--- config.mk ---
export PLATFORM = ihp-sg13g2
export DESIGN_NAME = inst_encoder
export DESIGN_NICKNAME = d
export VERILOG_FILES = /design/src/rtl/rv_pkg.sv /design/src/rtl/inst_encoder_pack.sv /design/src/rtl/inst_encoder.sv
export SDC_FILE = /design/constraint.sdc
export NUM_CORES = 1
export LEC_CHECK = 0
export ABC_CLOCK_PERIOD_IN_PS = 3500
export BUFFER_PORTS_ARGS = -buffer_cell sg13g2_buf_2
export CORE_UTILIZATION = 54
export DETAILED_ROUTE_END_ITERATION = 16
export GPL_ROUTABILITY_DRIVEN = 0
export GPL_TIMING_DRIVEN = 1
export PLACE_DENSITY = 0.79
export SLEW_MARGIN = 20
export SYNTH_ARGS = -nofsm -noshare
export SYNTH_HDL_FRONTEND = slang
export SYNTH_SLANG_ARGS = --single-unit
export TNS_END_PERCENT = 1
--- constraint.sdc ---
create_clock -name clk -period 3.5 [get_ports clk]
set_input_delay 0.7 -clock clk [delete_from_list [all_inputs] [get_ports clk]]
set_output_delay 0.7 -clock clk [all_outputs]
set_load 0.1 [all_outputs]
--- src/rtl/rv_pkg.sv ---
`default_nettype none
// +-------------------------------------------------------------------------+
// | rv_pkg : shared RV32I encode/decode kinds, formats and opcode constants |
// | Rev 1.0                                                                 |
// +-------------------------------------------------------------------------+
package rv_pkg;

  typedef enum logic [3:0] {
    K_LUI    = 4'd0,
    K_AUIPC  = 4'd1,
    K_JAL    = 4'd2,
    K_JALR   = 4'd3,
    K_BRANCH = 4'd4,
    K_LOAD   = 4'd5,
    K_STORE  = 4'd6,
    K_OP_IMM = 4'd7,
    K_OP     = 4'd8
  } kind_e;

  typedef enum logic [2:0] {
    RTYPE = 3'd0,
    ITYPE = 3'd1,
    STYPE = 3'd2,
    BTYPE = 3'd3,
    UTYPE = 3'd4,
    JTYPE = 3'd5,
    XTYPE = 3'd6
  } insttype_e;

  localparam logic [6:0] C_OPC_LUI    = 7'b0110111;
  localparam logic [6:0] C_OPC_AUIPC  = 7'b0010111;
  localparam logic [6:0] C_OPC_JAL    = 7'b1101111;
  localparam logic [6:0] C_OPC_JALR   = 7'b1100111;
  localparam logic [6:0] C_OPC_BRANCH = 7'b1100011;
  localparam logic [6:0] C_OPC_LOAD   = 7'b0000011;
  localparam logic [6:0] C_OPC_STORE  = 7'b0100011;
  localparam logic [6:0] C_OPC_OP_IMM = 7'b0010011;
  localparam logic [6:0] C_OPC_OP     = 7'b0110011;

  localparam logic [31:0] C_NOP = 32'h0000_0013;

  typedef struct packed {
    logic [3:0]  kind;
    logic [4:0]  rd;
    logic [4:0]  rs1;
    logic [4:0]  rs2;
    logic [2:0]  f3;
    logic        f7b5;
    logic [31:0] imm;
  } uop_t;

  function automatic insttype_e kind_type(input logic [3:0] kind);
    insttype_e t;
    t = XTYPE;
    case (kind)
      K_LUI, K_AUIPC:          t = UTYPE;
      K_JAL:                   t = JTYPE;
      K_JALR, K_LOAD, K_OP_IMM: t = ITYPE;
      K_BRANCH:                t = BTYPE;
      K_STORE:                 t = STYPE;
      K_OP:                    t = RTYPE;
      default:                 t = XTYPE;
    endcase
    return t;
  endfunction

  function automatic logic [6:0] opcode_of(input logic [3:0] kind);
    logic [6:0] o;
    o = C_NOP[6:0];
    case (kind)
      K_LUI:    o = C_OPC_LUI;
      K_AUIPC:  o = C_OPC_AUIPC;
      K_JAL:    o = C_OPC_JAL;
      K_JALR:   o = C_OPC_JALR;
      K_BRANCH: o = C_OPC_BRANCH;
      K_LOAD:   o = C_OPC_LOAD;
      K_STORE:  o = C_OPC_STORE;
      K_OP_IMM: o = C_OPC_OP_IMM;
      K_OP:     o = C_OPC_OP;
      default:  o = C_NOP[6:0];
    endcase
    return o;
  endfunction

endpackage
`default_nettype wire

--- src/rtl/inst_encoder_pack.sv ---
`default_nettype none
// +-------------------------------------------------------------------------+
// | inst_pack : combinational micro-op fields -> RV32I word + error flag    |
// | Range checking present only when IMM_CHECK_EN is defined.   Rev 1.0    |
// +-------------------------------------------------------------------------+
module inst_pack
  import rv_pkg::*;
(
  input  logic [3:0]  i_kind,
  input  logic [4:0]  i_rd,
  input  logic [4:0]  i_rs1,
  input  logic [4:0]  i_rs2,
  input  logic [2:0]  i_f3,
  input  logic        i_f7b5,
  input  logic [31:0] i_imm,
  output logic [31:0] o_inst,
  output logic        o_err
);

  insttype_e  w_type;
  logic [6:0] w_opc;
  logic       w_shift;
  logic       w_range_err;
  logic [6:0] w_f7;

  assign w_type  = kind_type(i_kind);
  assign w_opc   = opcode_of(i_kind);
  // SLLI/SRLI/SRAI carry funct7 and a 5-bit shamt instead of a 12-bit immediate
  assign w_shift = (i_kind == K_OP_IMM) && (i_f3[1:0] == 2'b01);
  assign w_f7    = {1'b0, i_f7b5, 5'b00000};

  always_comb begin
    o_inst = C_NOP;
    case (w_type)
      RTYPE: o_inst = {w_f7, i_rs2, i_rs1, i_f3, i_rd, w_opc};
      ITYPE: begin
        if (w_shift) o_inst = {w_f7, i_imm[4:0], i_rs1, i_f3, i_rd, w_opc};
        else         o_inst = {i_imm[11:0], i_rs1, i_f3, i_rd, w_opc};
      end
      STYPE: o_inst = {i_imm[11:5], i_rs2, i_rs1, i_f3, i_imm[4:0], w_opc};
      BTYPE: o_inst = {i_imm[12], i_imm[10:5], i_rs2, i_rs1, i_f3,
                       i_imm[4:1], i_imm[11], w_opc};
      UTYPE: o_inst = {i_imm[31:12], i_rd, w_opc};
      JTYPE: o_inst = {i_imm[20], i_imm[10:1], i_imm[11], i_imm[19:12], i_rd, w_opc};
      default: o_inst = C_NOP;
    endcase
  end

`ifdef IMM_CHECK_EN
  always_comb begin
    w_range_err = 1'b0;
    case (w_type)
      ITYPE: begin
        if (w_shift) w_range_err = |i_imm[31:5];
        else         w_range_err = (i_imm != {{20{i_imm[11]}}, i_imm[11:0]});
      end
      STYPE: w_range_err = (i_imm != {{20{i_imm[11]}}, i_imm[11:0]});
      BTYPE: w_range_err = (i_imm != {{19{i_imm[12]}}, i_imm[12:0]}) || i_imm[0];
      JTYPE: w_range_err = (i_imm != {{11{i_imm[20]}}, i_imm[20:0]}) || i_imm[0];
      UTYPE: w_range_err = |i_imm[11:0];
      default: w_range_err = 1'b0;
    endcase
  end
`else
  assign w_range_err = 1'b0;
`endif

  assign o_err = (w_type == XTYPE) || w_range_err;

endmodule
`default_nettype wire

--- src/rtl/inst_encoder.sv ---
`default_nettype none
// +-------------------------------------------------------------------------+
// | inst_encoder : 2-stage elastic RV32I encoder streaming addressed words  |
// | Optional immediate range check via IMM_CHECK_EN.            Rev 1.0    |
// +-------------------------------------------------------------------------+
module inst_encoder
  import rv_pkg::*;
#(
  parameter int ADDR_W = 32
) (
  input  logic              clk,
  input  logic              rst,
  input  logic              base_load,
  input  logic [ADDR_W-1:0] base_addr,
  input  logic              in_valid,
  output logic              in_ready,
  input  logic [3:0]        in_kind,
  input  logic [4:0]        in_rd,
  input  logic [4:0]        in_rs1,
  input  logic [4:0]        in_rs2,
  input  logic [2:0]        in_f3,
  input  logic              in_f7b5,
  input  logic [31:0]       in_imm,
  output logic              out_valid,
  input  logic              out_ready,
  output logic [31:0]       out_inst,
  output logic [ADDR_W-1:0] out_addr,
  output logic              out_err
);

  logic              w_s2_free;
  logic              w_s1_adv;
  logic              w_accept;
  logic [ADDR_W-1:0] w_base;
  logic [ADDR_W-1:0] w_assign;
  logic [31:0]       w_pack_inst;
  logic              w_pack_err;

  logic              r_s1_valid;
  uop_t              r_s1_uop;
  logic [ADDR_W-1:0] r_s1_addr;
  logic [ADDR_W-1:0] r_cnt;

  logic              r_out_valid;
  logic [31:0]       r_out_inst;
  logic [ADDR_W-1:0] r_out_addr;
  logic              r_out_err;

  assign w_s2_free = !r_out_valid || out_ready;
  assign w_s1_adv  = r_s1_valid && w_s2_free;
  assign in_ready  = !r_s1_valid || w_s1_adv;
  assign w_accept  = in_valid && in_ready;
  assign w_base    = base_addr & ~ADDR_W'(3);
  // A same-cycle base load takes effect for the word accepted in that cycle
  assign w_assign  = base_load ? w_base : r_cnt;

  always_ff @(posedge clk) begin
    if (rst) begin
      r_cnt <= '0;
    end else if (w_accept) begin
      r_cnt <= w_assign + ADDR_W'(4);
    end else if (base_load) begin
      r_cnt <= w_base;
    end
  end

  always_ff @(posedge clk) begin
    if (rst) begin
      r_s1_valid <= 1'b0;
    end else if (w_accept) begin
      r_s1_valid <= 1'b1;
    end else if (w_s1_adv) begin
      r_s1_valid <= 1'b0;
    end
  end

  always_ff @(posedge clk) begin
    if (w_accept) begin
      r_s1_uop.kind <= in_kind;
      r_s1_uop.rd   <= in_rd;
      r_s1_uop.rs1  <= in_rs1;
      r_s1_uop.rs2  <= in_rs2;
      r_s1_uop.f3   <= in_f3;
      r_s1_uop.f7b5 <= in_f7b5;
      r_s1_uop.imm  <= in_imm;
      r_s1_addr     <= w_assign;
    end
  end

  inst_pack u_pack (
    .i_kind (r_s1_uop.kind),
    .i_rd   (r_s1_uop.rd),
    .i_rs1  (r_s1_uop.rs1),
    .i_rs2  (r_s1_uop.rs2),
    .i_f3   (r_s1_uop.f3),
    .i_f7b5 (r_s1_uop.f7b5),
    .i_imm  (r_s1_uop.imm),
    .o_inst (w_pack_inst),
    .o_err  (w_pack_err)
  );

  always_ff @(posedge clk) begin
    if (rst) begin
      r_out_valid <= 1'b0;
      r_out_inst  <= '0;
      r_out_addr  <= '0;
      r_out_err   <= 1'b0;
    end else if (w_s1_adv) begin
      r_out_valid <= 1'b1;
      r_out_inst  <= w_pack_inst;
      r_out_addr  <= r_s1_addr;
      r_out_err   <= w_pack_err;
    end else if (out_ready) begin
      r_out_valid <= 1'b0;
    end
  end

  assign out_valid = r_out_valid;
  assign out_inst  = r_out_inst;
  assign out_addr  = r_out_addr;
  assign out_err   = r_out_err;

endmodule
`default_nettype wire

# Word-level counts from Yosys, hierarchy flattened
# Memory sizes are Yosys's and may differ from the RTL's. A register that Yosys moved wholly into a read port is not among the register bits.
# Index checks and enable logic that the tools add are counted.
[word_totals]
reg_bits = 186
latchBits = 0
ramBits = 0
rom_bits = 128
inputBits = 92
wordCells = 45
n_memories = 2
[memory_table]
columns = ["memory", "words", "word_bits", "read_ports", "rd_clocked_by_memory_dff", "wr", "line", "source"]
rows = [
  ["(name not given)", 16, 5, 1, 1, 0, "rv_pkg.sv:70", "case (kind)"],
  ["(name not given)", 16, 3, 1, 1, 0, "rv_pkg.sv:55", "case (kind)"],
]
[op_classes]
addsub = 1
multipliers = 0
n_div = 0
magnitude_cmp = 0
n_eq_ne = 8
shifts = 0
n_mux = 10
n_bitwise = 0
n_reduce_logical = 10
[op_table]
columns = ["operator", "count"]
rows = [
  ["32-bit one-hot mux with 6 select lines", 1],
  ["32-bit 2-to-1 mux", 3],
  ["32-bit by 3-bit adder with 32-bit output (second input constant)", 1],
  ["3-bit equality test (second input constant)", 3],
  ["4-bit 2-to-1 mux", 2],
  ["3-bit by 2-bit equality test with 1-bit output (second input constant)", 2],
  ["4-bit by 3-bit equality test with 1-bit output (second input constant)", 1],
  ["1-bit 2-to-1 mux", 4],
  ["2-bit nonzero test", 2],
  ["3-bit by 1-bit equality test with 1-bit output (second input constant)", 1],
  ["1-bit logical AND", 3],
  ["3-bit zero test", 1],
  ["2-bit by 1-bit equality test with 1-bit output (second input constant)", 1],
  ["1-bit zero test", 2],
  ["1-bit logical OR", 2],
]

# Logic depth before layout (Yosys ltp)
# Gate-level depths: netlist of run 1.
[logic_depth]
ltp_word = 6
mapped_depth = 10
mapped_depth_nobuf = 6

# Cells and area by module
# A second synthesis of run 1 with hierarchy kept.
[hier_totals]
hier_cells = 885
hier_area_um2 = 16205.6
[modules_own_cells]
columns = ["module", "n_inst", "cells_each", "area_per_inst_um2", "seq_area_each_um2"]
rows = [
  ["inst_encoder", 1, 743, 14910.6, 9111.9],
  ["inst_pack", 1, 142, 1295.0, 0.0],
]

# Least setup slack after synthesis of run 1
# OpenSTA, ideal clock, no wires.
[synth_timing]
path_kind = "input to register"
startpoint = "input out_ready"
endpoint = "register r_cnt[24]"
setup_time_ps = 124
arrival_ps = 1914
required_ps = 3376
path_slack_ps = 1462
stages = 9
path_buffers = 3
cell_sequence = "nand3b_1 -> buf_2 -> and3_1 -> buf_8 -> nand3_1 -> buf_4 -> nor4_1 -> xor2_1 -> nor2_1"
[synth_between]
elab_chain_len = 5
[synth_rtl]
columns = ["item", "line", "source"]
rows = [
  ["start, declared", "inst_encoder.sv:25", "input logic out_ready,"],
  ["1-bit logical OR", "inst_encoder.sv:49", "assign w_s2_free = !r_out_valid || out_ready;"],
  ["1-bit logical AND", "inst_encoder.sv:50", "assign w_s1_adv = r_s1_valid && w_s2_free;"],
  ["1-bit logical OR", "inst_encoder.sv:51", "assign in_ready = !r_s1_valid || w_s1_adv;"],
  ["net in_ready", "inst_encoder.sv:16", "output logic in_ready,"],
  ["1-bit logical AND", "inst_encoder.sv:52", "assign w_accept = in_valid && in_ready;"],
  ["32-bit 2-to-1 mux", "inst_encoder.sv:60", "end else if (w_accept) begin"],
  ["end signal, assigned", "inst_encoder.sv:61", "r_cnt <= w_assign + ADDR_W'(4);"],
  ["end signal, assigned", "inst_encoder.sv:63", "r_cnt <= w_base;"],
  ["end, declared", "inst_encoder.sv:42", "logic [ADDR_W-1:0] r_cnt;"],
]
# The timed path passes the listed nets, and every way through them passes these cells.
# A chain may end at the register's enable or synchronous reset.

# Final worst setup path of run 1
[layout_timing]
startpoint = "input base_load"
endpoint = "register r_cnt[31]"
[layout_between]
elab_chain_len = 3
[layout_rtl]
columns = ["item", "line", "source"]
rows = [
  ["start, declared", "inst_encoder.sv:13", "input logic base_load,"],
  ["32-bit 2-to-1 mux (*)", "--", ""],
  ["32-bit by 3-bit adder with 32-bit output", "inst_encoder.sv:61", ""],
  ["32-bit 2-to-1 mux (*)", "inst_encoder.sv:60", ""],
]
# Mark *: on every way between the ends. The rest lies on a longest branch, timed or not.

==> flow_summary_export.csv, run 1 <==
group,metric,value,unit
grt,grt_use_total,0.0950,
routing,vias_per_cell,5.37,
timing,fanout_violations,1,
cts,cts_hold_buf,0,
cts,clock_latency,0.38,ns
min_path,hp-class,"reg -> reg",
timing,slew_headroom,0.804,
critical_path,crit_buf_inv,7,
cts,cts_tree,"done",
cts,postCtsSetupBuffers,0,
synth,synth_commonest_cells,"193 x dfrbpq_1, 104 x nand2_1, 90 x mux2_1",
timing,worst_pin_slew,0.492,ns
critical_path,crit_fanout,8,
synth,synth_flop_cell,"dfrbpq_1",
min_path,min_from,"r_cnt[0]",
status,violations,"fanout limit",
synth,synth.distinct_cells,34,
power,leakage,0.650,uW
cells_and_area,area_growth,27.0,%
synth,netlist_area,15800,um2
critical_path,crit_path_start_kind,"input port",
timing,hold_ws,0.283,ns
cells_and_area,fillers,1290,
grt,antenna_found_initial,0,
timing,slew_violations,0,
synth,syn_area_per_cell,19.8,um2
routing,vias,6481,
critical_path,rr_worst_depth,6,
cells_and_area,fin_nets,1299,
floorplanning,floorplan.initialDensity,0.557,
routing,wl_metal3,12400,um
cts,post_cts_resized,0,
cts,cts.sinks,193,
cts,cts-root-buf,"buf_8",
cells_and_area,antennaDiodeCount,0,
critical_path,cp_cell_sequence,"buf_2, buf_1, buf_2, buf_2, buf_1, buf_1, buf_1, mux2_1, nand3_1, nor3_1, nand3_1, a21oi_1",
grt,grt_remaining_overflow,0,
timing,setup_tns,0,ns
synth,synth.most_common_cell,"dfrbpq_1",
timing,layout_setup_ws,1.21,ns
synth,yosysSeqAreaShare,0.598,
floorplanning,dieArea,42500,um2
floorplanning,rows,44,
floorplanning,pin_count,159,
timing,finClkSkew,0.00868,ns
critical_path,r2r_end,"r_s1_uop[45]",
place,numPortBuffers,156,
critical_path,cpPeakStageDelay,0.22,ns
critical_path,path_class,"in -> reg",
grt,grt_max_degree,17,
floorplanning,coreArea,28400,um2
critical_path,reg2reg_from,"out_valid",
routing,dr.pass1.iters,4,
critical_path,endpoint_kind,"flip-flop",
cts,cts_max_level,5,
critical_path,cp.arrival,2.53,ns
routing,drtIter0Drc,316,
timing,finalHoldViolCount,0,
critical_path,crit_family,"buffers and inverters",
cells_and_area,multi_input_area,5760,um2
job,cap_violations,0,
synth,synth_top_area_cell,"dfrbpq_1",
timing,fmax,438,MHz
critical_path,path_common_cell,"buf_1",
floorplanning,taps,0,
synth,yosysWarnings,1,
power,max-vdd-ir-drop,3.12,mV
place,place_hpwl,23200,um
synth,synth_cells,800,
synth,post-synth-top-area-fraction,0.598,
place,dp_slack,0.874,ns
critical_path,critPathRequiredTime,3.74,ns
timing,finalCriticalPeriod,2.29,ns
critical_path,regToRegSetupSlack,1.85,ns
routing,metal2Wirelength,16300,um
routing,drc_errors,0,
synth,netlist_top_cells_area,"dfrbpq_1 60%, mux2_1 10%, nand2_1 4.8%",
cts,cts.path.max_buffers,3,
cells_and_area,seq_area,9450,um2
synth,synth-seq-cells,193,
routing,wl,29600,um
power,power_density,289,nW/um2
floorplanning,die_w,206,um
timing,fin_crit_sh,0.653,
cts,clk_pin_slew_worst_paths,0.03,ns
min_path,hold_path_end,"r_cnt[0]",
status,outcome,"complete, but fails checks",
floorplanning,die_y,206,um
cts,numCtsBuffers,49,
cells_and_area,drive_gt1_frac,0.180,
min_path,hold_depth,2,
grt,grt_pass1_vias,6953,
critical_path,slowest_stage,"buf_1",
routing,wl_metal4,868,um
routing,wl_per_cell,24.5,um
timing,rsz0062_at_grt,"false",
routing,drtAntennaViolNets,0,
grt,grt_pass1_wl,46600,um
timing,setup_violations,0,
-- per-layer routing --
metal   GRT usage  up-vias  share of wire
Metal5          0        -              0
Metal4    0.00261        0          0.029
Metal3      0.143      114           0.42
Metal2      0.245     2803           0.55
Metal1          -     3564              -
-- stage by stage --
step	std cells	utilization	total power, uW	instance area [um2]
after CTS	1206	0.707	5840	20100
after global routing	1206	0.707	6000	20100
after global placement	1156	0.654	3810	18600
after detailed placement	1156	0.654	3830	18600
after floorplan	992	-	3670	17200
final	1206	0.707	5820	20100
-- power by group --
part | total [uW] | switching, uW | internal (uW)
Combinational | 557 | 364 | 193
Sequential | 3250 | 66.4 | 3190
Clock | 2010 | 650 | 1360
-- tightest hold or removal path: stages (launching register included) --
cell and delay, ns:
dfrbpq_1 0.17, nand2b_1 0.05, nor2_1 0.03
-- final cells by class --
class / count / share of cell area
clock buffers: 49 / 0.0749
clock inverters: 1 / 0.000271
inverters: 10 / 0.00271
multi-input cells: 535 / 0.286
flip-flops and latches: 193 / 0.471
tie cells: 193 / 0.0697
repair buffers: 225 / 0.0955
-- cells by family after synthesis --
| kind of cell | synth area share |
|---|---|
| AOI/OAI and AO/OA | 0.0939 |
| xor gates and xnor gates | 0.0156 |
| buffers and inverters | 0.0381 |
| DFF | 0.598 |
| muxes | 0.103 |
| other | 0.000459 |
| and+or+nand+nor | 0.151 |
-- placed cells by master, fill, tap and decap left out, types with 4 or more instances in the layout --
master and count:
a21o_1 4, a21oi_1 74, a221oi_1 14, a22oi_1 19, and2_1 11, and3_1 4
buf_1 67, buf_16 16, buf_2 158, buf_8 33, dfrbpq_1 193, inv_1 11
mux2_1 90, nand2_1 104, nand2b_1 8, nand3_1 24, nand3b_1 8, nor2_1 46
nor2b_1 21, nor3_1 32, nor4_2 4, o21ai_1 39, tiehi 193, xnor2_1 11
xor2_1 6
-- sequential cells by signal, summed over array words and instances (netlist names) --
name and count:
out_err 1, r_s1_valid 1, r_s1_uop 55, r_cnt 32, u_pack.w_opc 5, r_s1_addr 32
out_addr 32, u_pack.w_type 3, out_inst 31, out_valid 1
-- how the worst max path moves through the flow --
stage / startpoint / end / slack, ns / cells after the start
floorplan: out_ready / r_cnt[24] / 1.46 / 9
global placement: base_load / r_cnt[31] / 0.92 / 11
detailed placement: base_load / r_cnt[31] / 0.87 / 12
CTS: base_load / r_cnt[31] / 1.26 / 12
global route: base_load / r_cnt[31] / 1.12 / 12
finish: base_load / r_cnt[31] / 1.21 / 12
No activity file was read; power rests on OpenSTA's default activity.
==> run 2, diff against run 1 <==
--- a/config.mk
+++ b/config.mk
@@ -5,9 +5,10 @@
 export SDC_FILE = /design/constraint.sdc
 export NUM_CORES = 1
 export LEC_CHECK = 0
-export ABC_CLOCK_PERIOD_IN_PS = 3500
+export ABC_AREA = 1
+export ABC_CLOCK_PERIOD_IN_PS = 2100
 export BUFFER_PORTS_ARGS = -buffer_cell sg13g2_buf_2
-export CORE_UTILIZATION = 54
+export CORE_UTILIZATION = 51
 export DETAILED_ROUTE_END_ITERATION = 16
 export GPL_ROUTABILITY_DRIVEN = 0
 export GPL_TIMING_DRIVEN = 1
==> constraint.sdc (replaced) <==
create_clock -name clk -period 2.1 [get_ports clk]
set_input_delay 0.42 -clock clk [delete_from_list [all_inputs] [get_ports clk]]
set_output_delay 0.42 -clock clk [all_outputs]
set_load 0.1 [all_outputs]
==> flow_summary_export.csv, run 2 <==
group,metric,value,unit
cells_and_area,final_cell_area,20300,um2
routing,wl_metal3,12200,um
power,power_density,483,nW/um2
min_path,hp-class,"in -> reg",
cts,postCtsSetupBuffers,0,
cells_and_area,regMostFlops,"r_s1_uop",
synth,netlist_top_cells_area,"dfrbpq_1 60%, o21ai_1 6.2%, mux2_1 6.1%",
synth,yosysSeqAreaShare,0.598,
floorplanning,rows,46,
place,numPortBuffers,156,
synth,synth_top_area_cell,"dfrbpq_1",
cts,cts.sinks,193,
grt,grt_pass1_vias,6972,
routing,wl_per_cell,22.9,um
critical_path,cp-endpoint,"r_cnt[21]",
grt,grt_use_total,0.0900,
timing,fmax,600,MHz
synth,yosysWarnings,1,
timing,slew_violations,0,
cells_and_area,mostFrequentLayoutCells,"193 x dfrbpq_1, 193 x tiehi, 162 x buf_2, 108 x o21ai_1, 93 x inv_1",
routing,wl,30000,um
cts,cts_hold_buf,0,
timing,finClkSkew,0.0121,ns
cts,cts_tree,"done",
routing,dr.pass1.iters,4,
cts,cts_max_level,5,
floorplanning,taps,0,
synth,synth.most_common_cell,"dfrbpq_1",
cells_and_area,antennaDiodeCount,0,
timing,fin_crit_sh,0.793,
place,place_hpwl,23900,um
synth,synth_commonest_cells,"193 x dfrbpq_1, 108 x o21ai_1, 92 x inv_1",
routing,drtAntennaViolNets,0,
timing,slew_headroom,0.850,
routing,drc_errors,0,
job,cap_violations,0,
timing,finalCriticalPeriod,1.67,ns
grt,grt_remaining_overflow,0,
floorplanning,die_y,211,um
power,leakage,0.775,uW
synth,synth.distinct_cells,32,
critical_path,r2r_end,"r_s1_uop[6]",
status,outcome,"complete, but fails checks",
timing,fanout_violations,1,
floorplanning,coreArea,30500,um2
timing,setup_violations,0,
cts,numCtsBuffers,49,
floorplanning,die_w,211,um
cells_and_area,area_growth,28.2,%
status,violations,"fanout limit",
critical_path,cp.arrival,1.88,ns
critical_path,crit_fanout,8,
synth,syn_area_per_cell,18.0,um2
critical_path,rr_worst_depth,6,
synth,synth_cells,881,
timing,worst_pin_slew,0.375,ns
cells_and_area,largest_register_ffs,55,
routing,vias,6803,
timing,setup_tns,0,ns
floorplanning,dieArea,44600,um2
grt,grt_pass1_wl,46400,um
timing,rsz0062_at_grt,"false",
synth,synth-seq-cells,193,
timing,hold_ws,0.226,ns
routing,metal2Wirelength,17200,um
place,dp.cells,1261,
cts,cts.path.max_buffers,3,
grt,antenna_found_initial,0,
floorplanning,floorplan.initialDensity,0.518,
power,max-vdd-ir-drop,5.65,mV
cts,clk_pin_slew_worst_paths,0.03,ns
critical_path,reg2reg_from,"out_valid",
synth,netlist_area,15800,um2
floorplanning,pin_count,159,
critical_path,path_class,"in -> reg",
critical_path,crit_path_start_kind,"input port",
critical_path,endpoint_kind,"flip-flop",
grt,grt_max_degree,17,
routing,drtIter0Drc,254,
cts,cts-root-buf,"buf_8",
synth,post-synth-top-area-fraction,0.598,
critical_path,startpoint,"base_load",
cts,post_cts_resized,0,
cells_and_area,fillers,1450,
cells_and_area,finalNonFillerCells,1311,
synth,synth_flop_cell,"dfrbpq_1",
cells_and_area,drive_gt1_frac,0.179,
timing,finalHoldViolCount,0,
cts,clock_latency,0.38,ns
critical_path,critPathRequiredTime,2.31,ns
cells_and_area,finalCoreUtilization,0.664,
critical_path,regToRegSetupSlack,0.63,ns
routing,wl_metal4,622,um
routing,vias_per_cell,5.19,
cells_and_area,fin_nets,1404,
place,dpl_cell_area,18800,um2
[run 2: changes by cell type in the layout (fill, tap and decap cells not counted), sizes merged, moves of 25 or more]
cell	change
inv	+83
o21ai	+69
mux2	-37
nor2	+30
nand2b	+25
[run 2: through the flow]
stage / worst slack [ns] / total power, uW
floorplan: 0.316 / 6190
global placement: 0.163 / 6450
detailed placement: 0.100 / 6480
CTS: 0.437 / 9830
global route: 0.236 / 10100
finish: 0.434 / 9800
[run 2: final cells by class]
cell class / count / area [um2] / area share
inverter: 93 / 535 / 0.0264
multi-input combinational: 544 / 5350 / 0.264
clock inverter: 1 / 5.44 / 0.000268
clock buffer: 49 / 1500 / 0.0742
sequential: 193 / 9450 / 0.466
tie: 193 / 1400 / 0.0691
timing repair buffer: 238 / 2040 / 0.100
[run 2: kinds of logic after synthesis]
logic type / count (synthesis) / share of synthesized area
XOR/XNOR: 9 / 0.00826
multiplexers: 53 / 0.0608
AND/OR/NAND/NOR: 256 / 0.135
other: 1 / 0.000459
AO/OA/AOI/OAI: 226 / 0.134
flip-flops: 193 / 0.598
buffers and inverters: 143 / 0.0640
[run 2: metal layers]
metal / GRT usage / vias up / part of all wire
Metal1: - / 3751 / -
Metal2: 0.235 / 2951 / 0.57
Metal3: 0.136 / 99 / 0.41
Metal4: 0 / 2 / 0.021
Metal5: 0 / - / 0.00040
[run 2: critical path, cell delays in order]
cell and delay (ns):
buf_2 0.11, buf_1 0.19, nand2_1 0.10, nand2_2 0.07, nand3_1 0.14, nor2_2 0.19, nand3_1 0.19, nor3_2 0.19
nand2_1 0.11, a221oi_1 0.16
[run 2: how the worst min path moves through the flow]
stage,depth (start not counted),endpoint,from
5_1_grt,2,r_s1_uop[8],in_imm[8]
3_5_place_dp,2,r_cnt[0],r_cnt[0]
3_3_place_gp,2,r_cnt[0],r_cnt[0]
2_1_floorplan,2,r_cnt[0],r_cnt[0]
4_1_cts,3,r_s1_uop[31],in_imm[31]
6_report,3,r_s1_uop[31],in_imm[31]
[run 2: power by group]
group	switching [uW]	internal, uW
clock network	1090	2260
registers	107	5320
logic	707	310
total	1900	7890
==> run 3, diff against run 2 <==
--- a/config.mk
+++ b/config.mk
@@ -6,7 +6,7 @@
 export NUM_CORES = 1
 export LEC_CHECK = 0
 export ABC_AREA = 1
-export ABC_CLOCK_PERIOD_IN_PS = 2100
+export ABC_CLOCK_PERIOD_IN_PS = 1350
 export BUFFER_PORTS_ARGS = -buffer_cell sg13g2_buf_2
 export CORE_UTILIZATION = 51
 export DETAILED_ROUTE_END_ITERATION = 16
==> constraint.sdc (replaced) <==
create_clock -name clk -period 1.35 [get_ports clk]
set_input_delay 0.27 -clock clk [delete_from_list [all_inputs] [get_ports clk]]
set_output_delay 0.27 -clock clk [all_outputs]
set_load 0.1 [all_outputs]
==> flow_summary_export.csv, run 3 (synthesis gave the netlist of run 2 again) <==
group,metric,value,unit
job,cap_violations,0,
timing,slew_violations,0,
power,p_int,12400,uW
power,max-vdd-ir-drop,17.6,mV
timing,worst_pin_slew,0.262,ns
routing,wl,31600,um
critical_path,cp_cell_sequence,"nand3_1, nand3_1, nor2_2, nand3_1, nor3_2, nand2_2, nor2_2, buf_1, nor3_2",
critical_path,rr_worst_depth,9,
timing,slew_headroom,0.896,
critical_path,slowest_stage,"dfrbpq_2",
min_path,hold_depth,3,
floorplanning,die_y,211,um
routing,wl_metal3,13100,um
routing,drtIter0Drc,326,
cts,cts_hold_buf,0,
routing,wl_metal4,747,um
power,leakage,0.729,uW
grt,grt_pass1_vias,7450,
cts,cts_tree,"done",
critical_path,path_class,"reg -> reg",
cells_and_area,final_cell_area,21400,um2
timing,fanout_violations,1,
timing,finalHoldViolCount,0,
grt,antenna_found_initial,0,
floorplanning,dieArea,44600,um2
place,place_hpwl,25200,um
timing,setup_violations,0,
routing,metal2Wirelength,17800,um
grt,grt_pass1_wl,49000,um
cells_and_area,regMostFlops,"r_s1_uop",
cells_and_area,antennaDiodeCount,0,
floorplanning,taps,0,
critical_path,crit_cells,9,
cts,cts.path.max_buffers,3,
critical_path,cpPeakStageDelay,0.19,ns
timing,fin_crit_sh,0.959,
cts,cts_max_level,5,
cells_and_area,drive_gt1_frac,0.191,
power,pwr-share-comb,0.112,
power,power.share.sequential,0.549,
critical_path,crit_buf_inv,1,
cts,cts-root-buf,"buf_8",
critical_path,endpoint_kind,"flip-flop",
min_path,hp-class,"in -> reg",
floorplanning,coreArea,30500,um2
place,dpl_cell_area,19800,um2
routing,wl_per_cell,22.4,um
timing,rsz0062_at_grt,"true",
timing,finalCriticalPeriod,1.30,ns
cts,clk_pin_slew_worst_paths,0.03,ns
status,outcome,"complete, but fails checks",
cells_and_area,final_common_cell,"tiehi",
cells_and_area,fin_nets,1507,
floorplanning,pin_count,159,
status,violations,"fanout limit",
critical_path,crit_fanout,6,
critical_path,crit_path_start_kind,"flip-flop",
grt,grt_max_degree,17,
critical_path,path_common_cell,"nand3_1",
grt,grt_use_total,0.0945,
critical_path,crit_family,"simple AND/OR/NAND/NOR gates",
power,switching_share,0.195,
timing,hold_ws,0.0845,ns
power,clockPowerShare,0.339,
floorplanning,die_w,211,um
routing,vias,7296,
critical_path,critPathRequiredTime,1.60,ns
timing,fmax,772,MHz
cts,numCtsBuffers,49,
floorplanning,rows,46,
routing,drc_errors,0,
grt,grt_remaining_overflow,0,
power,p_sw,3010,uW
timing,setup_tns,0,ns
place,numPortBuffers,156,
routing,drtAntennaViolNets,0,
floorplanning,floorplan.initialDensity,0.518,
cells_and_area,finalCoreUtilization,0.700,
routing,vias_per_cell,5.16,
cts,clock_latency,0.37,ns
routing,dr.pass1.iters,5,
timing,finClkSkew,0.00709,ns
power,power_density,720,nW/um2
cells_and_area,mostFrequentLayoutCells,"193 x tiehi, 192 x dfrbpq_1, 170 x buf_2, 150 x buf_1, 108 x o21ai_1",
cells_and_area,largest_register_ffs,55,
cts,cts.sinks,193,
critical_path,cp.arrival,1.54,ns
cells_and_area,area_growth,35.2,%
==> run 3: changes by cell type in the layout (fill, tap and decap cells not counted), sizes merged <==
cell / change
buf: +104
==> run 3: routing by layer <==
layer / track usage / share of wire
Metal2: 0.248 / 0.56
Metal3: 0.141 / 0.41
Metal4: 0.000695 / 0.024
Metal5: 0 / 0
==> run 3: worst paths after layout <==
check | startpoint | to | slack, ns
min | in_imm[31] | r_s1_uop[31] | 0.08
min reg2reg | r_cnt[1] | r_cnt[1] | 0.27
max | out_valid | r_cnt[18] | 0.05
max reg2reg | out_valid | r_cnt[18] | 0.05
==> run 3: stage by stage <==
stage	setup slack, ns	cells	total power [uW]
floorplan	-0.145	1073	9630
global placement	-0.228	1360	10200
detailed placement	-0.294	1361	10200
CTS	0.0115	1412	15500
global route	-0.0426	1415	15900
finish	0.0548	1415	15400
==> run 3: what timing repair did <==
action,4_1_cts,5_1_grt
setup buffers,0,3
endpoints found under the setup margin,0,29
resized for setup,0,6
==> run 3: cell type report <==
| class | count | area, um2 |
|---|---|---|
| multi-input cells | 544 | 5370 |
| inverters | 93 | 537 |
| fillers | 1376 | 9160 |
| tie cells | 193 | 1400 |
| repair buffers | 341 | 3110 |
| flip-flops and latches | 193 | 9460 |
| clock inverters | 1 | 5.44 |
| clock buffers | 50 | 1510 |
==> run 3: worst min-delay path, delay by kind of cell <==
family,cells,cell delay [ns]
buffers and inverters,1,0.06
AND/OR/NAND/NOR,1,0.06
AO/OA/AOI/OAI,1,0.03
==> run 3: power by group through the flow <==
stage	clock [uW]	sequential (uW)	combinational, uW
after global placement	0	8490	1660
after CTS	5290	8460	1710
after floorplan	0	8920	708
after global routing	5530	8480	1860
after detailed placement	0	8510	1700
final	5220	8450	1720
